[src/rtl/uart_rx_pkg.sv]
// Shared types and register map for the memory-mapped UART receiver.
package uart_rx_pkg;
  typedef enum logic [2:0] {S_IDLE, S_START, S_DATA, S_PARITY, S_STOP} rx_state_e;

  localparam logic [31:0] DATA_OFS   = 32'd0;
  localparam logic [31:0] STATUS_OFS = 32'd4;

  localparam int ST_VALID   = 0;
  localparam int ST_FULL    = 1;
  localparam int ST_OVR     = 2;
  localparam int ST_FERR    = 3;
  localparam int ST_PERR    = 4;
  localparam int ST_CNT_LSB = 8;
  localparam int ST_CNT_W   = 5;
endpackage

[src/rtl/uart_rx_fifo.sv]
// Byte FIFO with first-word-fall-through head; a push while full is accepted only alongside a pop.
module uart_rx_fifo #(
  parameter  int DEPTH = 8,
  localparam int AW    = $clog2(DEPTH),
  localparam int CW    = AW + 1
) (
  input  logic          clk,
  input  logic          rst,
  input  logic          push,
  input  logic          pop,
  input  logic [7:0]    din,
  output logic [7:0]    head,
  output logic          full,
  output logic          empty,
  output logic [CW-1:0] count
);
  logic [7:0]    mem [DEPTH];
  logic [AW-1:0] wr_ptr, rd_ptr;
  logic          do_push, do_pop;

  assign empty   = (count == '0);
  assign full    = (count == CW'(DEPTH));
  assign do_pop  = pop && !empty;
  assign do_push = push && (!full || do_pop);
  assign head    = mem[rd_ptr];

  always_ff @(posedge clk)
    if (do_push) mem[wr_ptr] <= din;

  // Power-of-two depth lets the pointers wrap by plain overflow.
  always_ff @(posedge clk) begin
    if (!rst) begin
      wr_ptr <= '0;
      rd_ptr <= '0;
      count  <= '0;
    end else begin
      if (do_push) wr_ptr <= wr_ptr + 1'b1;
      if (do_pop)  rd_ptr <= rd_ptr + 1'b1;
      count <= count + CW'(do_push) - CW'(do_pop);
    end
  end
endmodule

[src/rtl/uart_rx_mmio.sv]
// Memory-mapped UART receiver: synchronizer, receive FSM, byte FIFO and DATA/STATUS registers.
// Define UART_RX_PARITY_EN for 8E1 framing with a parity check; default is 8N1.
module uart_rx_mmio
  import uart_rx_pkg::*;
#(
  parameter int          CLKS_PER_BIT = 651,
  parameter int          FIFO_DEPTH   = 8,
  parameter logic [31:0] BASE_ADDR    = 32'h4000_0020
) (
  input  logic        clk,
  input  logic        rst,
  input  logic        Rx,
  input  logic        MemRd,
  input  logic        MemWr,
  input  logic [31:0] Addr,
  input  logic [31:0] WrData,
  output logic [31:0] RdData,
  output logic        Hit,
  output logic        Irq
);
  localparam int BCW = $clog2(CLKS_PER_BIT);
  localparam int CW  = $clog2(FIFO_DEPTH) + 1;
  localparam logic [BCW-1:0] BIT_LAST  = BCW'(CLKS_PER_BIT - 1);
  localparam logic [BCW-1:0] HALF_LAST = BCW'(CLKS_PER_BIT / 2 - 1);

  logic            rx_s1, rx_s2;
  rx_state_e       state, state_n;
  logic [BCW-1:0]  baud, baud_n;
  logic [2:0]      bit_idx, bit_idx_n;
  logic [7:0]      shreg, shreg_n;
  logic            push_req, ferr_set;
  logic [7:0]      head;
  logic            full, empty, pop;
  logic [CW-1:0]   count;
  logic            hit_data, hit_stat, wr_stat;
  logic            ovr, ferr;
  logic [31:0]     status;
  logic            unused_bits;
`ifdef UART_RX_PARITY_EN
  logic            par_bad, par_bad_n, perr_set, perr;
`endif

  assign unused_bits = ^WrData;

  always_ff @(posedge clk) begin
    if (!rst) begin
      rx_s1 <= 1'b1;
      rx_s2 <= 1'b1;
    end else begin
      rx_s1 <= Rx;
      rx_s2 <= rx_s1;
    end
  end

  always_ff @(posedge clk) begin
    if (!rst) begin
      state   <= S_IDLE;
      baud    <= '0;
      bit_idx <= '0;
      shreg   <= '0;
`ifdef UART_RX_PARITY_EN
      par_bad <= 1'b0;
`endif
    end else begin
      state   <= state_n;
      baud    <= baud_n;
      bit_idx <= bit_idx_n;
      shreg   <= shreg_n;
`ifdef UART_RX_PARITY_EN
      par_bad <= par_bad_n;
`endif
    end
  end

  always_comb begin
    state_n   = state;
    baud_n    = baud + 1'b1;
    bit_idx_n = bit_idx;
    shreg_n   = shreg;
    push_req  = 1'b0;
    ferr_set  = 1'b0;
`ifdef UART_RX_PARITY_EN
    par_bad_n = par_bad;
    perr_set  = 1'b0;
`endif
    case (state)
      S_IDLE: begin
        baud_n = '0;
        if (!rx_s2) state_n = S_START;
      end
      // Half-bit resample rejects glitches shorter than half a bit.
      S_START: if (baud == HALF_LAST) begin
        baud_n    = '0;
        bit_idx_n = '0;
        state_n   = rx_s2 ? S_IDLE : S_DATA;
      end
      S_DATA: if (baud == BIT_LAST) begin
        baud_n    = '0;
        shreg_n   = {rx_s2, shreg[7:1]};
        bit_idx_n = bit_idx + 1'b1;
`ifdef UART_RX_PARITY_EN
        if (bit_idx == 3'd7) state_n = S_PARITY;
`else
        if (bit_idx == 3'd7) state_n = S_STOP;
`endif
      end
`ifdef UART_RX_PARITY_EN
      S_PARITY: if (baud == BIT_LAST) begin
        baud_n    = '0;
        par_bad_n = rx_s2 ^ (^shreg);
        perr_set  = par_bad_n;
        state_n   = S_STOP;
      end
`endif
      S_STOP: if (baud == BIT_LAST) begin
        state_n = S_IDLE;
`ifdef UART_RX_PARITY_EN
        if (rx_s2) push_req = !par_bad;
`else
        if (rx_s2) push_req = 1'b1;
`endif
        else       ferr_set = 1'b1;
      end
      default: state_n = S_IDLE;
    endcase
  end

  uart_rx_fifo #(.DEPTH(FIFO_DEPTH)) u_fifo (
    .clk   (clk),
    .rst   (rst),
    .push  (push_req),
    .pop   (pop),
    .din   (shreg),
    .head  (head),
    .full  (full),
    .empty (empty),
    .count (count)
  );

  assign hit_data = (Addr == BASE_ADDR + DATA_OFS);
  assign hit_stat = (Addr == BASE_ADDR + STATUS_OFS);
  assign Hit      = hit_data || hit_stat;
  assign pop      = MemRd && hit_data && !empty;
  assign wr_stat  = MemWr && hit_stat;

  // Sticky flags: set takes priority over a same-cycle write-1-to-clear.
  always_ff @(posedge clk) begin
    if (!rst) begin
      ovr  <= 1'b0;
      ferr <= 1'b0;
      Irq  <= 1'b0;
`ifdef UART_RX_PARITY_EN
      perr <= 1'b0;
`endif
    end else begin
      ovr  <= (push_req && full && !pop) || (ovr && !(wr_stat && WrData[ST_OVR]));
      ferr <= ferr_set || (ferr && !(wr_stat && WrData[ST_FERR]));
      Irq  <= !empty;
`ifdef UART_RX_PARITY_EN
      perr <= perr_set || (perr && !(wr_stat && WrData[ST_PERR]));
`endif
    end
  end

  always_comb begin
    status           = '0;
    status[ST_VALID] = !empty;
    status[ST_FULL]  = full;
    status[ST_OVR]   = ovr;
    status[ST_FERR]  = ferr;
`ifdef UART_RX_PARITY_EN
    status[ST_PERR]  = perr;
`endif
    status[ST_CNT_LSB +: ST_CNT_W] = ST_CNT_W'(count);
  end

  always_comb begin
    RdData = '0;
    if (hit_data)      RdData = empty ? 32'd0 : {24'd0, head};
    else if (hit_stat) RdData = status;
  end
endmodule

[config.mk]
export PLATFORM = ihp-sg13g2
export DESIGN_NAME = uart_rx_mmio
export DESIGN_NICKNAME = d
export VERILOG_FILES = /design/src/rtl/uart_rx_pkg.sv /design/src/rtl/uart_rx_fifo.sv /design/src/rtl/uart_rx_mmio.sv
export SDC_FILE = /design/constraint.sdc
export NUM_CORES = 1
export LEC_CHECK = 0
export ABC_CLOCK_PERIOD_IN_PS = 3200
export BUFFER_PORTS_ARGS = -buffer_cell sg13g2_buf_4
export CORE_MARGIN = 18
export CORE_UTILIZATION = 56
export DETAILED_ROUTE_END_ITERATION = 7
export PLACE_DENSITY = 0.83
export SLEW_MARGIN = 25
export SYNTH_ARGS = -nofsm -noshare
export SYNTH_HDL_FRONTEND = slang
export SYNTH_HIERARCHICAL = 1
export SYNTH_SLANG_ARGS = --single-unit
[constraint.sdc]
create_clock -name clk -period 3.2 [get_ports clk]
set_clock_uncertainty 0.2 [all_clocks]
set_input_delay 0.64 -clock clk [delete_from_list [all_inputs] [get_ports clk]]
set_output_delay 0.64 -clock clk [all_outputs]
set_load 0.01 [all_outputs]
### Word level (Yosys, flattened, before mapping)

Memory sizes are Yosys's and may differ from the RTL's. A register that Yosys moved wholly into a read port is not among the register bits.
Cells that the tools add are included.

| cells by class | value |
|---|---|
| add/subtract/negate cells | 6 |
| equality and inequality tests | 14 |
| multiplexer cells | 26 |
| reductions and logical operators | 26 |

Operator list:

| kind | count |
|---|---|
| == test 32 x 31 -> 1 bit, second input constant | 2 |
| case mux 10 bit (3 select lines) | 1 |
| 2-to-1 mux 3 bit | 9 |
| 2-to-1 mux 12 bit | 2 |
| 2-to-1 mux 10 bit | 2 |
| case mux 3 bit (4 select lines) | 1 |
| logical AND 1 bit | 11 |
| adder 10 x 1 -> 10 bit, second input constant | 1 |
| == test 10 bit, second input constant | 1 |
| == test 10 x 9 -> 1 bit, second input constant | 1 |
| inequality test 2 bit, second input constant | 5 |
| adder 3 x 1 -> 3 bit, second input constant | 3 |
| 2-to-1 mux 1 bit | 8 |
| 2-to-1 mux 8 bit | 1 |
| == test 3 bit, second input constant | 2 |
| case mux 3 bit (2 select lines) | 1 |
| zero test 1 bit | 5 |
| AND reduction 5 bit | 1 |
| adder 4 x 1 -> 4 bit | 1 |
| == test 4 bit, second input constant | 1 |
| zero test 4 bit | 1 |
| logical OR 1 bit | 4 |
| subtractor 4 x 1 -> 4 bit | 1 |
| == test 3 x 1 -> 1 bit, second input constant | 1 |
| 6 further kinds | 6 |

| word-level totals | value |
|---|---|
| bits in registers | 39 |
| memory bits (writable) | 64 |
| memories | 1 |

Memory list:

| name | words | bits a word | rd ports | clocked after Yosys merged registers in | wr ports | RTL line | RTL |
|---|---|---|---|---|---|---|---|
| u_fifo.mem | 8 | 8 | 1 | 1 | 1 | uart_rx_fifo.sv:17 | `logic [7:0] mem [DEPTH];` |

### Longest topological paths before layout

Gate-level depths: netlist (run 1).

| depth | value |
|---|---|
| depth in word-level cells | 8 |
| gate-level depth with buffers | 13 |
| mapped depth without buffers | 9 |

### Cells and area by module

Netlist (run 1), hierarchy kept.

By module, submodules not included:

| module | instances | cells each | area each (µm²) |
|---|---|---|---|
| uart_rx_fifo | 1 | 255 | 6608.0 |
| uart_rx_mmio | 1 | 223 | 3184.3 |

### Worst setup path after synthesis (run 1)

No wires, ideal clock.

| path | value |
|---|---|
| path kind | input to register |
| from | in Addr[8] |
| to | mem u_fifo.mem[2][1] |
| library setup time | 122 ps |
| arrival time | 2341 ps |
| required time | 2878 ps |
| setup slack | 537 ps |
| stages on the path | 11 |
| buffers on the path | 2 |
| cells stage by stage | nor4_2 -> nand4_1 -> nor4_2 -> nand3_1 -> inv_1 -> buf_8 -> nor2b_2 -> and2_1 -> buf_4 -> nor4_2 -> mux2_1 |

| on the way | value |
|---|---|
| word-level cells in the longest chain between the ends | 8 |

RTL lines:

| what | RTL line | RTL |
|---|---|---|
| start, declared | uart_rx_mmio.sv:15 | `input logic [31:0] Addr,` |
| == test 32 x 31 -> 1 bit | uart_rx_mmio.sv:140 | `assign hit_data = (Addr == BASE_ADDR + DATA_OFS);` |
| logical AND 1 bit (2 in a row) | uart_rx_mmio.sv:143 | `assign pop = MemRd && hit_data && !empty;` |
| named net pop | uart_rx_mmio.sv:33 | `logic full, empty, pop;` |
| logical AND 1 bit | uart_rx_fifo.sv:23 | `assign do_pop = pop && !empty;` |
| logical OR 1 bit | uart_rx_fifo.sv:24 | `assign do_push = push && (!full \|\| do_pop);` |
| logical AND 1 bit | uart_rx_fifo.sv:24 |  |
| 2-to-1 mux 1 bit | uart_rx_fifo.sv:28 | `if (do_push) mem[wr_ptr] <= din;` |
| 2-to-1 mux 1 bit (implied by the code) | uart_rx_fifo.sv:28 |  |
| end, declared | uart_rx_fifo.sv:17 |  |

The timed path passes the listed nets, and every way through them passes these cells.

### Worst setup path after layout (run 1)

| path | value |
|---|---|
| from | in Addr[8] |
| to | out RdData[5] |

| on the way | value |
|---|---|
| word-level cells in the longest chain between the ends | 2 |

RTL lines:

| what | RTL line | RTL |
|---|---|---|
| == test 32 x 31 -> 1 bit | uart_rx_mmio.sv:140 |  |
| 2-to-1 mux 12 bit | uart_rx_mmio.sv:179 | `if (hit_data) RdData = empty ? 32'd0 : {24'd0, head};` |
| end, declared | uart_rx_mmio.sv:17 | `output logic [31:0] RdData,` |

No other way between the ends.

==> results.toml, run 1 <==
[floorplan]
rows = 34
nWellTaps = 0
io_pins = 103
start_util = 0.579
coreArea_mm2 = 0.0169
die_h_um = 168
fp.dieArea_mm2 = 0.0283
die_x_um = 168

[routing]
postRouteAntennaNets = 0
post-route-drc-count = 0
drt_iter0_markers = 197
vias_per_cell = 5.62
wl_per_cell_um = 25.2
wl_mm = 16.8
vias = 3734
dr.pass1.iters = 4

[worst_hold_path]
hp-class = "register to register"

[timing]
rsz0062_at_grt = "false"
fin_tns_setup_ns = 0
timing.final.ws_setup_ns = 0.451
period_needed_ns = 2.75
drv_fanout = 1
setup_violations = 0
fin_crit_sh = 0.859
tightest_slew_ns = 0.425
drv_slew = 0
max_freq_ghz = 0.364
finalHoldViolations = 0
relSlewSlack = 0.831

[synth]
dominantRegCellSynth = "dfrbpq_1"
synth_cells = 478
yosysUniqueCellTypes = 37
yosysTopAreaCell = "dfrbpq_1"
synthTopCellsByArea = "dfrbpq_1, mux2_1, mux4_1"
ys_warn_count = 4
synth_top_area_share = 0.530
synthTopCellsByCount = "dfrbpq_1, mux2_1, nor2_1"
synth_seq_area_share = 0.530
ys_ff_latch = 106
avgSynthCellArea_um2 = 20.5
synthesis.area_mm2 = 0.00979
yosysMostFrequentCell = "dfrbpq_1"

[setup_path]
cp.required_ns = 2.36
critPathMaxFanout = 8
cpLargestDelayFamily = "simple AND/OR/NAND/NOR gates"
critPathLaunchType = "input port"
crit_buf_inv = 2
worstSetupEndpointType = "output port"
cpPeakStageDelay_ns = 0.30
worstSetupPathType = "input port to output port"
critical_path.cell_chain = "buf_4 > nor4_2 > nand4_1 > nor4_2 > nand2b_2 > nor3_1 > buf_4"
cpMaxStageDelayCell = "nor4_2"
arrival_ns = 1.91

[outcome]
outcome = "finished, violations left"
violations = "max-fanout violations"

[grt]
grt_max_degree = 17
globalRouteOverflowTotal = 0
grt_first_pass_wirelength_mm = 26.7
antenna_found_initial = 0
grt_pass1_vias = 3985
track_usage = 0.0831

[finish]
drive_gt1_frac = 0.122
nNetsFinal = 730
fin_cells = 665
final_area_mm2 = 0.0117
num_antenna_cells = 0
synthToLayoutAreaGrowth_pct = 19.6

[flow_run]
maxCapViolCount = 0

[clock_tree]
cts_setup_buffers = 0
cts_sinks = 106
cts_tree = "done"
root_buffer = "buf_4"
htreeDepth = 4
cts.reportedPaths.clkPinSlew_ns = 0.04
clk_path_buf_depth = 2
cts_hold_buf = 0
numCtsBuffers = 17
clk-insertion-delay-late_ns = 0.34
post_cts_resized = 0

[power_and_ir_drop]
vdd_drop_max_v = 0.00209
leakage_uw = 0.396
power_density_mw_per_mm2 = 218
power_uw = 2550

[placed_design]
place_inst = 642
portBuffers = 52
gp_congestion = 0.525
place_ws_ns = 0.440
post-dp-hpwl_mm = 12.7
place_area_mm2 = 0.0113
[state kept, by name, summed over array words and instances (netlist names), named ones only]
register / cells
u_fifo/count: 4
rx_s1: 1
rx_s2: 1
baud: 10
bit_idx: 3
shreg: 8
Irq: 1
u_fifo/mem: 64
u_fifo/wr_ptr: 3
state: 3
ovr: 1
u_fifo/rd_ptr: 3
ferr: 1
[cells in the final DEF (no fill, tap or decap), drive strengths merged, types with 5 or more instances in the layout]
master	count
dfrbpq	106
tiehi	106
buf	101
mux2	72
nor2	34
nand2	28
inv	24
nand2b	23
tielo	20
a21oi	18
mux4	16
nand3	14
o21ai	14
and2	13
nor3	13
nor4	12
xor2	8
xnor2	7
nand4	5
nand3b	5
a21o	5
[logic make-up (layout without fill, tap and decap cells)]
family | count (synthesis) | after routing | share of synthesized area
buffers and inverters | 61 | 125 | 0.0491
flip-flops | 106 | 106 | 0.530
XOR/XNOR | 15 | 15 | 0.0222
multiplexers | 88 | 88 | 0.196
AND/OR/NAND/NOR | 164 | 164 | 0.158
other | 3 | 126 | 0.00222
AO/OA/AOI/OAI | 41 | 41 | 0.0421
[per-layer routing]
metal,up-vias,GRT usage,wire length [um]
Metal1,2002,-,-
Metal5,-,0,0
Metal4,0,0,306
Metal2,1670,0.230,10000
Metal3,62,0.116,6480
[layout make-up]
cell class	count	area (um^2)
Clock inverter	6	32.7
Fill cell	738	5190
Multi-Input combinational cell	308	4100
Tie cell	126	914
Inverter	18	98.0
Sequential cell	106	5190
Timing Repair Buffer	84	989
Clock buffer	17	392
[final timing paths]
path | start | end | slack, ns | depth (start not counted)
hold / removal | rx_s1$_SDFF_PN1_ | rx_s2$_SDFF_PN1_ | 0.07 | 1
setup reg to reg | baud[0]$_SDFF_PN0_ | u_fifo/mem[3][6]$_DFFE_PP_ | 0.88 | 8
setup / recovery | Addr[8] | RdData[5] | 0.45 | 7
hold reg to reg | rx_s1$_SDFF_PN1_ | rx_s2$_SDFF_PN1_ | 0.07 | 1
[metrics by stage]
step	util	hold WS [ns]
after floorplan	-	0.0526
after global placement	0.668	0.0551
after detailed placement	0.668	0.0623
after CTS	0.693	0.0745
after global routing	0.693	0.0862
final	0.693	0.0737
[power by group]
group	internal (uW)	switching, uW	total (uW)
Combinational	27.2	35.2	62.5
Clock	383	316	700
Sequential	1790	1.65	1790
Power figures use the tool's default switching activity.
==> run 2, diff against run 1 <==
ABC_CLOCK_PERIOD_IN_PS = default   (was 3200)
PLACE_DENSITY = 0.82   (was 0.83)
REMOVE_ABC_BUFFERS = 1   (was default)
==> run 2 against run 1 <==
Compared with the run above:
- the run still ends with max-fanout violations unresolved
- combinational power grew 2%
- global-route usage is 0.084 points lower
- fmax fell by 1.6%
- via count barely moved
- clock-buffer cell count did not move
- die area is the same
- cell count unchanged
- worst setup slack worse by 0.044 ns
- final area about the same
- sequential share of layout area hardly changed
- critical endpoint is now RdData[1]
- largest power group unchanged
==> results.toml, run 2 (synthesis results as in run 1) <==
[clock_tree]
htreeDepth = 4
cts_sinks = 106
cts_tree = "done"
cts_hold_buf = 0
clk_path_buf_depth = 2
cts.reportedPaths.clkPinSlew_ns = 0.04
clk-insertion-delay-late_ns = 0.34
post_cts_resized = 0
cts_setup_buffers = 0
numCtsBuffers = 17
root_buffer = "buf_4"

[routing]
post-route-drc-count = 0
dr.pass1.iters = 4
vias = 3733
drt_iter0_markers = 205
wl_mm = 16.4
wl_per_cell_um = 24.7
vias_per_cell = 5.61
postRouteAntennaNets = 0

[power_and_ir_drop]
power_density_mw_per_mm2 = 217
leakage_uw = 0.394
vdd_drop_max_v = 0.00301

[floorplan]
nWellTaps = 0
io_pins = 103
coreArea_mm2 = 0.0169
rows = 34
fp.dieArea_mm2 = 0.0283
start_util = 0.579
die_h_um = 168
die_x_um = 168

[grt]
antenna_found_initial = 0
grt_max_degree = 17
track_usage = 0.0823
grt_pass1_vias = 4037
globalRouteOverflowTotal = 0
grt_first_pass_wirelength_mm = 26.4

[placed_design]
place_ws_ns = 0.357
portBuffers = 52
post-dp-hpwl_mm = 12.7
gp_congestion = 0.601

[outcome]
outcome = "finished, violations left"
violations = "max-fanout violations"

[timing]
relSlewSlack = 0.835
tightest_slew_ns = 0.414
timing.final.ws_setup_ns = 0.408
fin_tns_setup_ns = 0
drv_fanout = 1
max_freq_ghz = 0.358
finalHoldViolations = 0
setup_violations = 0
fin_crit_sh = 0.873
rsz0062_at_grt = "false"
period_needed_ns = 2.79
drv_slew = 0

[finish]
synthToLayoutAreaGrowth_pct = 19.7
final_cell_mix = "dfrbpq_1, tiehi, mux2_1"
reg.largest.list = "u_fifo/mem: 64 flops, baud: 10 flops, shreg: 8 flops"
drive_gt1_frac = 0.123
largest_reg_flops = 64
nNetsFinal = 730
num_antenna_cells = 0
fill_cells = 740
largest-register = "u_fifo/mem"

[setup_path]
critPathLaunchType = "input port"
worstSetupEndpointType = "output port"
cp.required_ns = 2.36
critPathMaxFanout = 8
worstSetupPathType = "input port to output port"
arrival_ns = 1.95

[flow_run]
maxCapViolCount = 0

[worst_hold_path]
hp-class = "register to register"
## run 2: final cells by class
type	instances	area, um^2	share of cell area
inverters	18	98.0	0.00836
clock buffers	17	392	0.0334
multi-input cells	308	4100	0.350
tie cells	126	914	0.0780
flip-flops and latches	106	5190	0.443
repair buffers	84	991	0.0845
clock inverters	6	32.7	0.00279
## run 2: per-stage QoR
step | cell area [um^2] | power, uW | utilization | hold slack, ns | cells
floorplan | 10300 | 1840 | - | 0.0517 | 558
global placement | 11300 | 1870 | 0.668 | 0.0560 | 642
detailed placement | 11300 | 1870 | 0.668 | 0.0635 | 642
CTS | 11700 | 2560 | 0.693 | 0.0756 | 665
global route | 11700 | 2620 | 0.693 | 0.115 | 665
finish | 11700 | 2550 | 0.693 | 0.0737 | 665
## run 2: path summary, 6_finish.rpt
path                                    startpoint                          to  slack, ns  cells past startpoint
worst max-delay path                       Addr[8]                   RdData[1]       0.41                      7
worst min-delay path              rx_s1$_SDFF_PN1_            rx_s2$_SDFF_PN1_       0.07                      1
worst max register to register  baud[0]$_SDFF_PN0_  u_fifo/mem[0][6]$_DFFE_PP_       0.74                      9
worst min register to register    rx_s1$_SDFF_PN1_            rx_s2$_SDFF_PN1_       0.07                      1
## run 2: power by group
group          total (uW)  switching, uW  internal [uW]
Clock                 692            309            383
Sequential           1790           1.65           1790
Combinational        63.6           36.1           27.4
Total                2550            347           2200
## run 2: worst max-delay path, stage by stage
cell	delay (ns)
buf_4	0.06
nor4_2	0.13
nand4_1	0.16
nor4_2	0.33
nand2b_2	0.28
o21ai_1	0.21
buf_4	0.15
## run 2: metal layers
metal   vias up  global-route usage  wire [um]
Metal5        -                   0          0
Metal4        0                   0        226
Metal3       53               0.128       7390
Metal2     1681               0.211       8840
Metal1     1999                   -          -
==> run 3, diff against run 2 <==
CORE_UTILIZATION = 55   (was 56)
PLACE_DENSITY = 0.8   (was 0.82)
==> run 3 against run 2 <==
Compared with the run above:
- the run still ends with max-fanout violations unresolved
- final area barely moved
- routed wire length increased by 0.37%
- cell count fell by 0.15%
- hold slack better by 0.0020 ns
- sequential share of layout area about the same
- sequential power about the same
- core utilization fell by 2.8 points
- flip-flop and latch count is the same
- clock power about the same
- worst setup slack better by 0.026 ns
- largest power group unchanged
==> results.toml, run 3 (synthesis results as in run 1) <==
[outcome]
outcome = "finished, violations left"
violations = "max-fanout violations"

[grt]
grt_first_pass_wirelength_mm = 25.8
globalRouteOverflowTotal = 0
antenna_found_initial = 0
track_usage = 0.0796
grt_max_degree = 17
grt_pass1_vias = 3941

[setup_path]
cp.required_ns = 2.36
worstSetupPathType = "input port to output port"
worstSetupEndpointType = "output port"
arrival_ns = 1.93
critical_path.cell_chain = "buf_4 > nor4_2 > nand4_1 > nor4_2 > nand2b_2 > nor3_1 > buf_4"
crit_buf_inv = 2
critPathMaxFanout = 8
cpMaxStageDelayCell = "nor4_2"
cpLargestDelayFamily = "simple AND/OR/NAND/NOR gates"
cpPeakStageDelay_ns = 0.29
critPathLaunchType = "input port"

[timing]
setup_violations = 0
fin_crit_sh = 0.864
tightest_slew_ns = 0.425
max_freq_ghz = 0.362
fin_tns_setup_ns = 0
timing.final.ws_setup_ns = 0.434
relSlewSlack = 0.831
rsz0062_at_grt = "false"
period_needed_ns = 2.77
hold_slack_ns = 0.0757
finalHoldViolations = 0
drv_fanout = 1
drv_slew = 0

[finish]
largest_reg_flops = 64
multiInputGateArea_mm2 = 0.00410
nNetsFinal = 729
fill_cells = 819
num_antenna_cells = 0
final_area_mm2 = 0.0117
reg.largest.list = "u_fifo/mem: 64 flops, baud: 10 flops, shreg: 8 flops"
synthToLayoutAreaGrowth_pct = 19.5
largest-register = "u_fifo/mem"
drive_gt1_frac = 0.120
regArea_mm2 = 0.00519
final_cell_mix = "dfrbpq_1, tiehi, mux2_1"

[floorplan]
fp.dieArea_mm2 = 0.0287
io_pins = 103
start_util = 0.557
coreArea_mm2 = 0.0176
die_x_um = 169
die_h_um = 169
nWellTaps = 0
rows = 35

[power_and_ir_drop]
vdd_drop_max_v = 0.00151
power_uw = 2550
leakage_uw = 0.434
power_density_mw_per_mm2 = 218

[clock_tree]
cts_sinks = 106
cts_tree = "done"
clk_path_buf_depth = 2
htreeDepth = 4
clk-insertion-delay-late_ns = 0.34
cts_hold_buf = 0
numCtsBuffers = 17
post_cts_resized = 0
cts_setup_buffers = 0
root_buffer = "buf_4"
cts.reportedPaths.clkPinSlew_ns = 0.04

[routing]
post-route-drc-count = 0
vias = 3695
wl_per_cell_um = 24.9
wl_mm = 16.5
drt_iter0_markers = 190
dr.pass1.iters = 4
postRouteAntennaNets = 0
vias_per_cell = 5.56

[placed_design]
post-dp-hpwl_mm = 12.5
place_area_mm2 = 0.0113
place_ws_ns = 0.429
portBuffers = 52
gp_congestion = 0.601

[flow_run]
maxCapViolCount = 0

[worst_hold_path]
hp-class = "register to register"
==> run 3: worst paths after layout <==
check                     start                    endpoint  slack [ns]  depth (start not counted)
max                     Addr[8]                   RdData[7]        0.43                          7
min            rx_s1$_SDFF_PN1_            rx_s2$_SDFF_PN1_        0.08                          1
max reg2reg  baud[0]$_SDFF_PN0_  u_fifo/mem[3][3]$_DFFE_PP_        0.77                          8
min reg2reg    rx_s1$_SDFF_PN1_            rx_s2$_SDFF_PN1_        0.08                          1
==> run 3: routing by layer <==
metal	global-route usage	up-vias	wire, um
Metal5	0	-	0
Metal3	0.122	46	7320
Metal2	0.206	1653	9000
Metal1	-	1996	-
Metal4	0	0	187
==> run 3: worst register-to-register path: cells and delay by family (launching register included) <==
kind / cells / stage delay [ns]
AND/OR/NAND/NOR: 6 / 1.49
multiplexers: 1 / 0.24
flip-flops: 1 / 0.23
AO/OA/AOI/OAI: 1 / 0.16
==> run 3: cell type report <==
class	instances	area share
timing repair buffer	83	0.0837
multi-input combinational	308	0.350
clock inverter	6	0.00279
sequential	106	0.444
tie	126	0.0781
clock buffer	17	0.0335
inverter	18	0.00837
==> run 3: per-stage QoR <==
stage | util | std cells
floorplan | - | 558
global placement | 0.641 | 641
detailed placement | 0.641 | 641
CTS | 0.665 | 664
global route | 0.665 | 664
finish | 0.665 | 664
==> run 3: report_power, final <==
| group | total, uW | switching [uW] | internal, uW |
|---|---|---|---|
| combinational | 62.9 | 35.6 | 27.2 |
| clock | 695 | 311 | 383 |
| sequential | 1790 | 1.74 | 1790 |
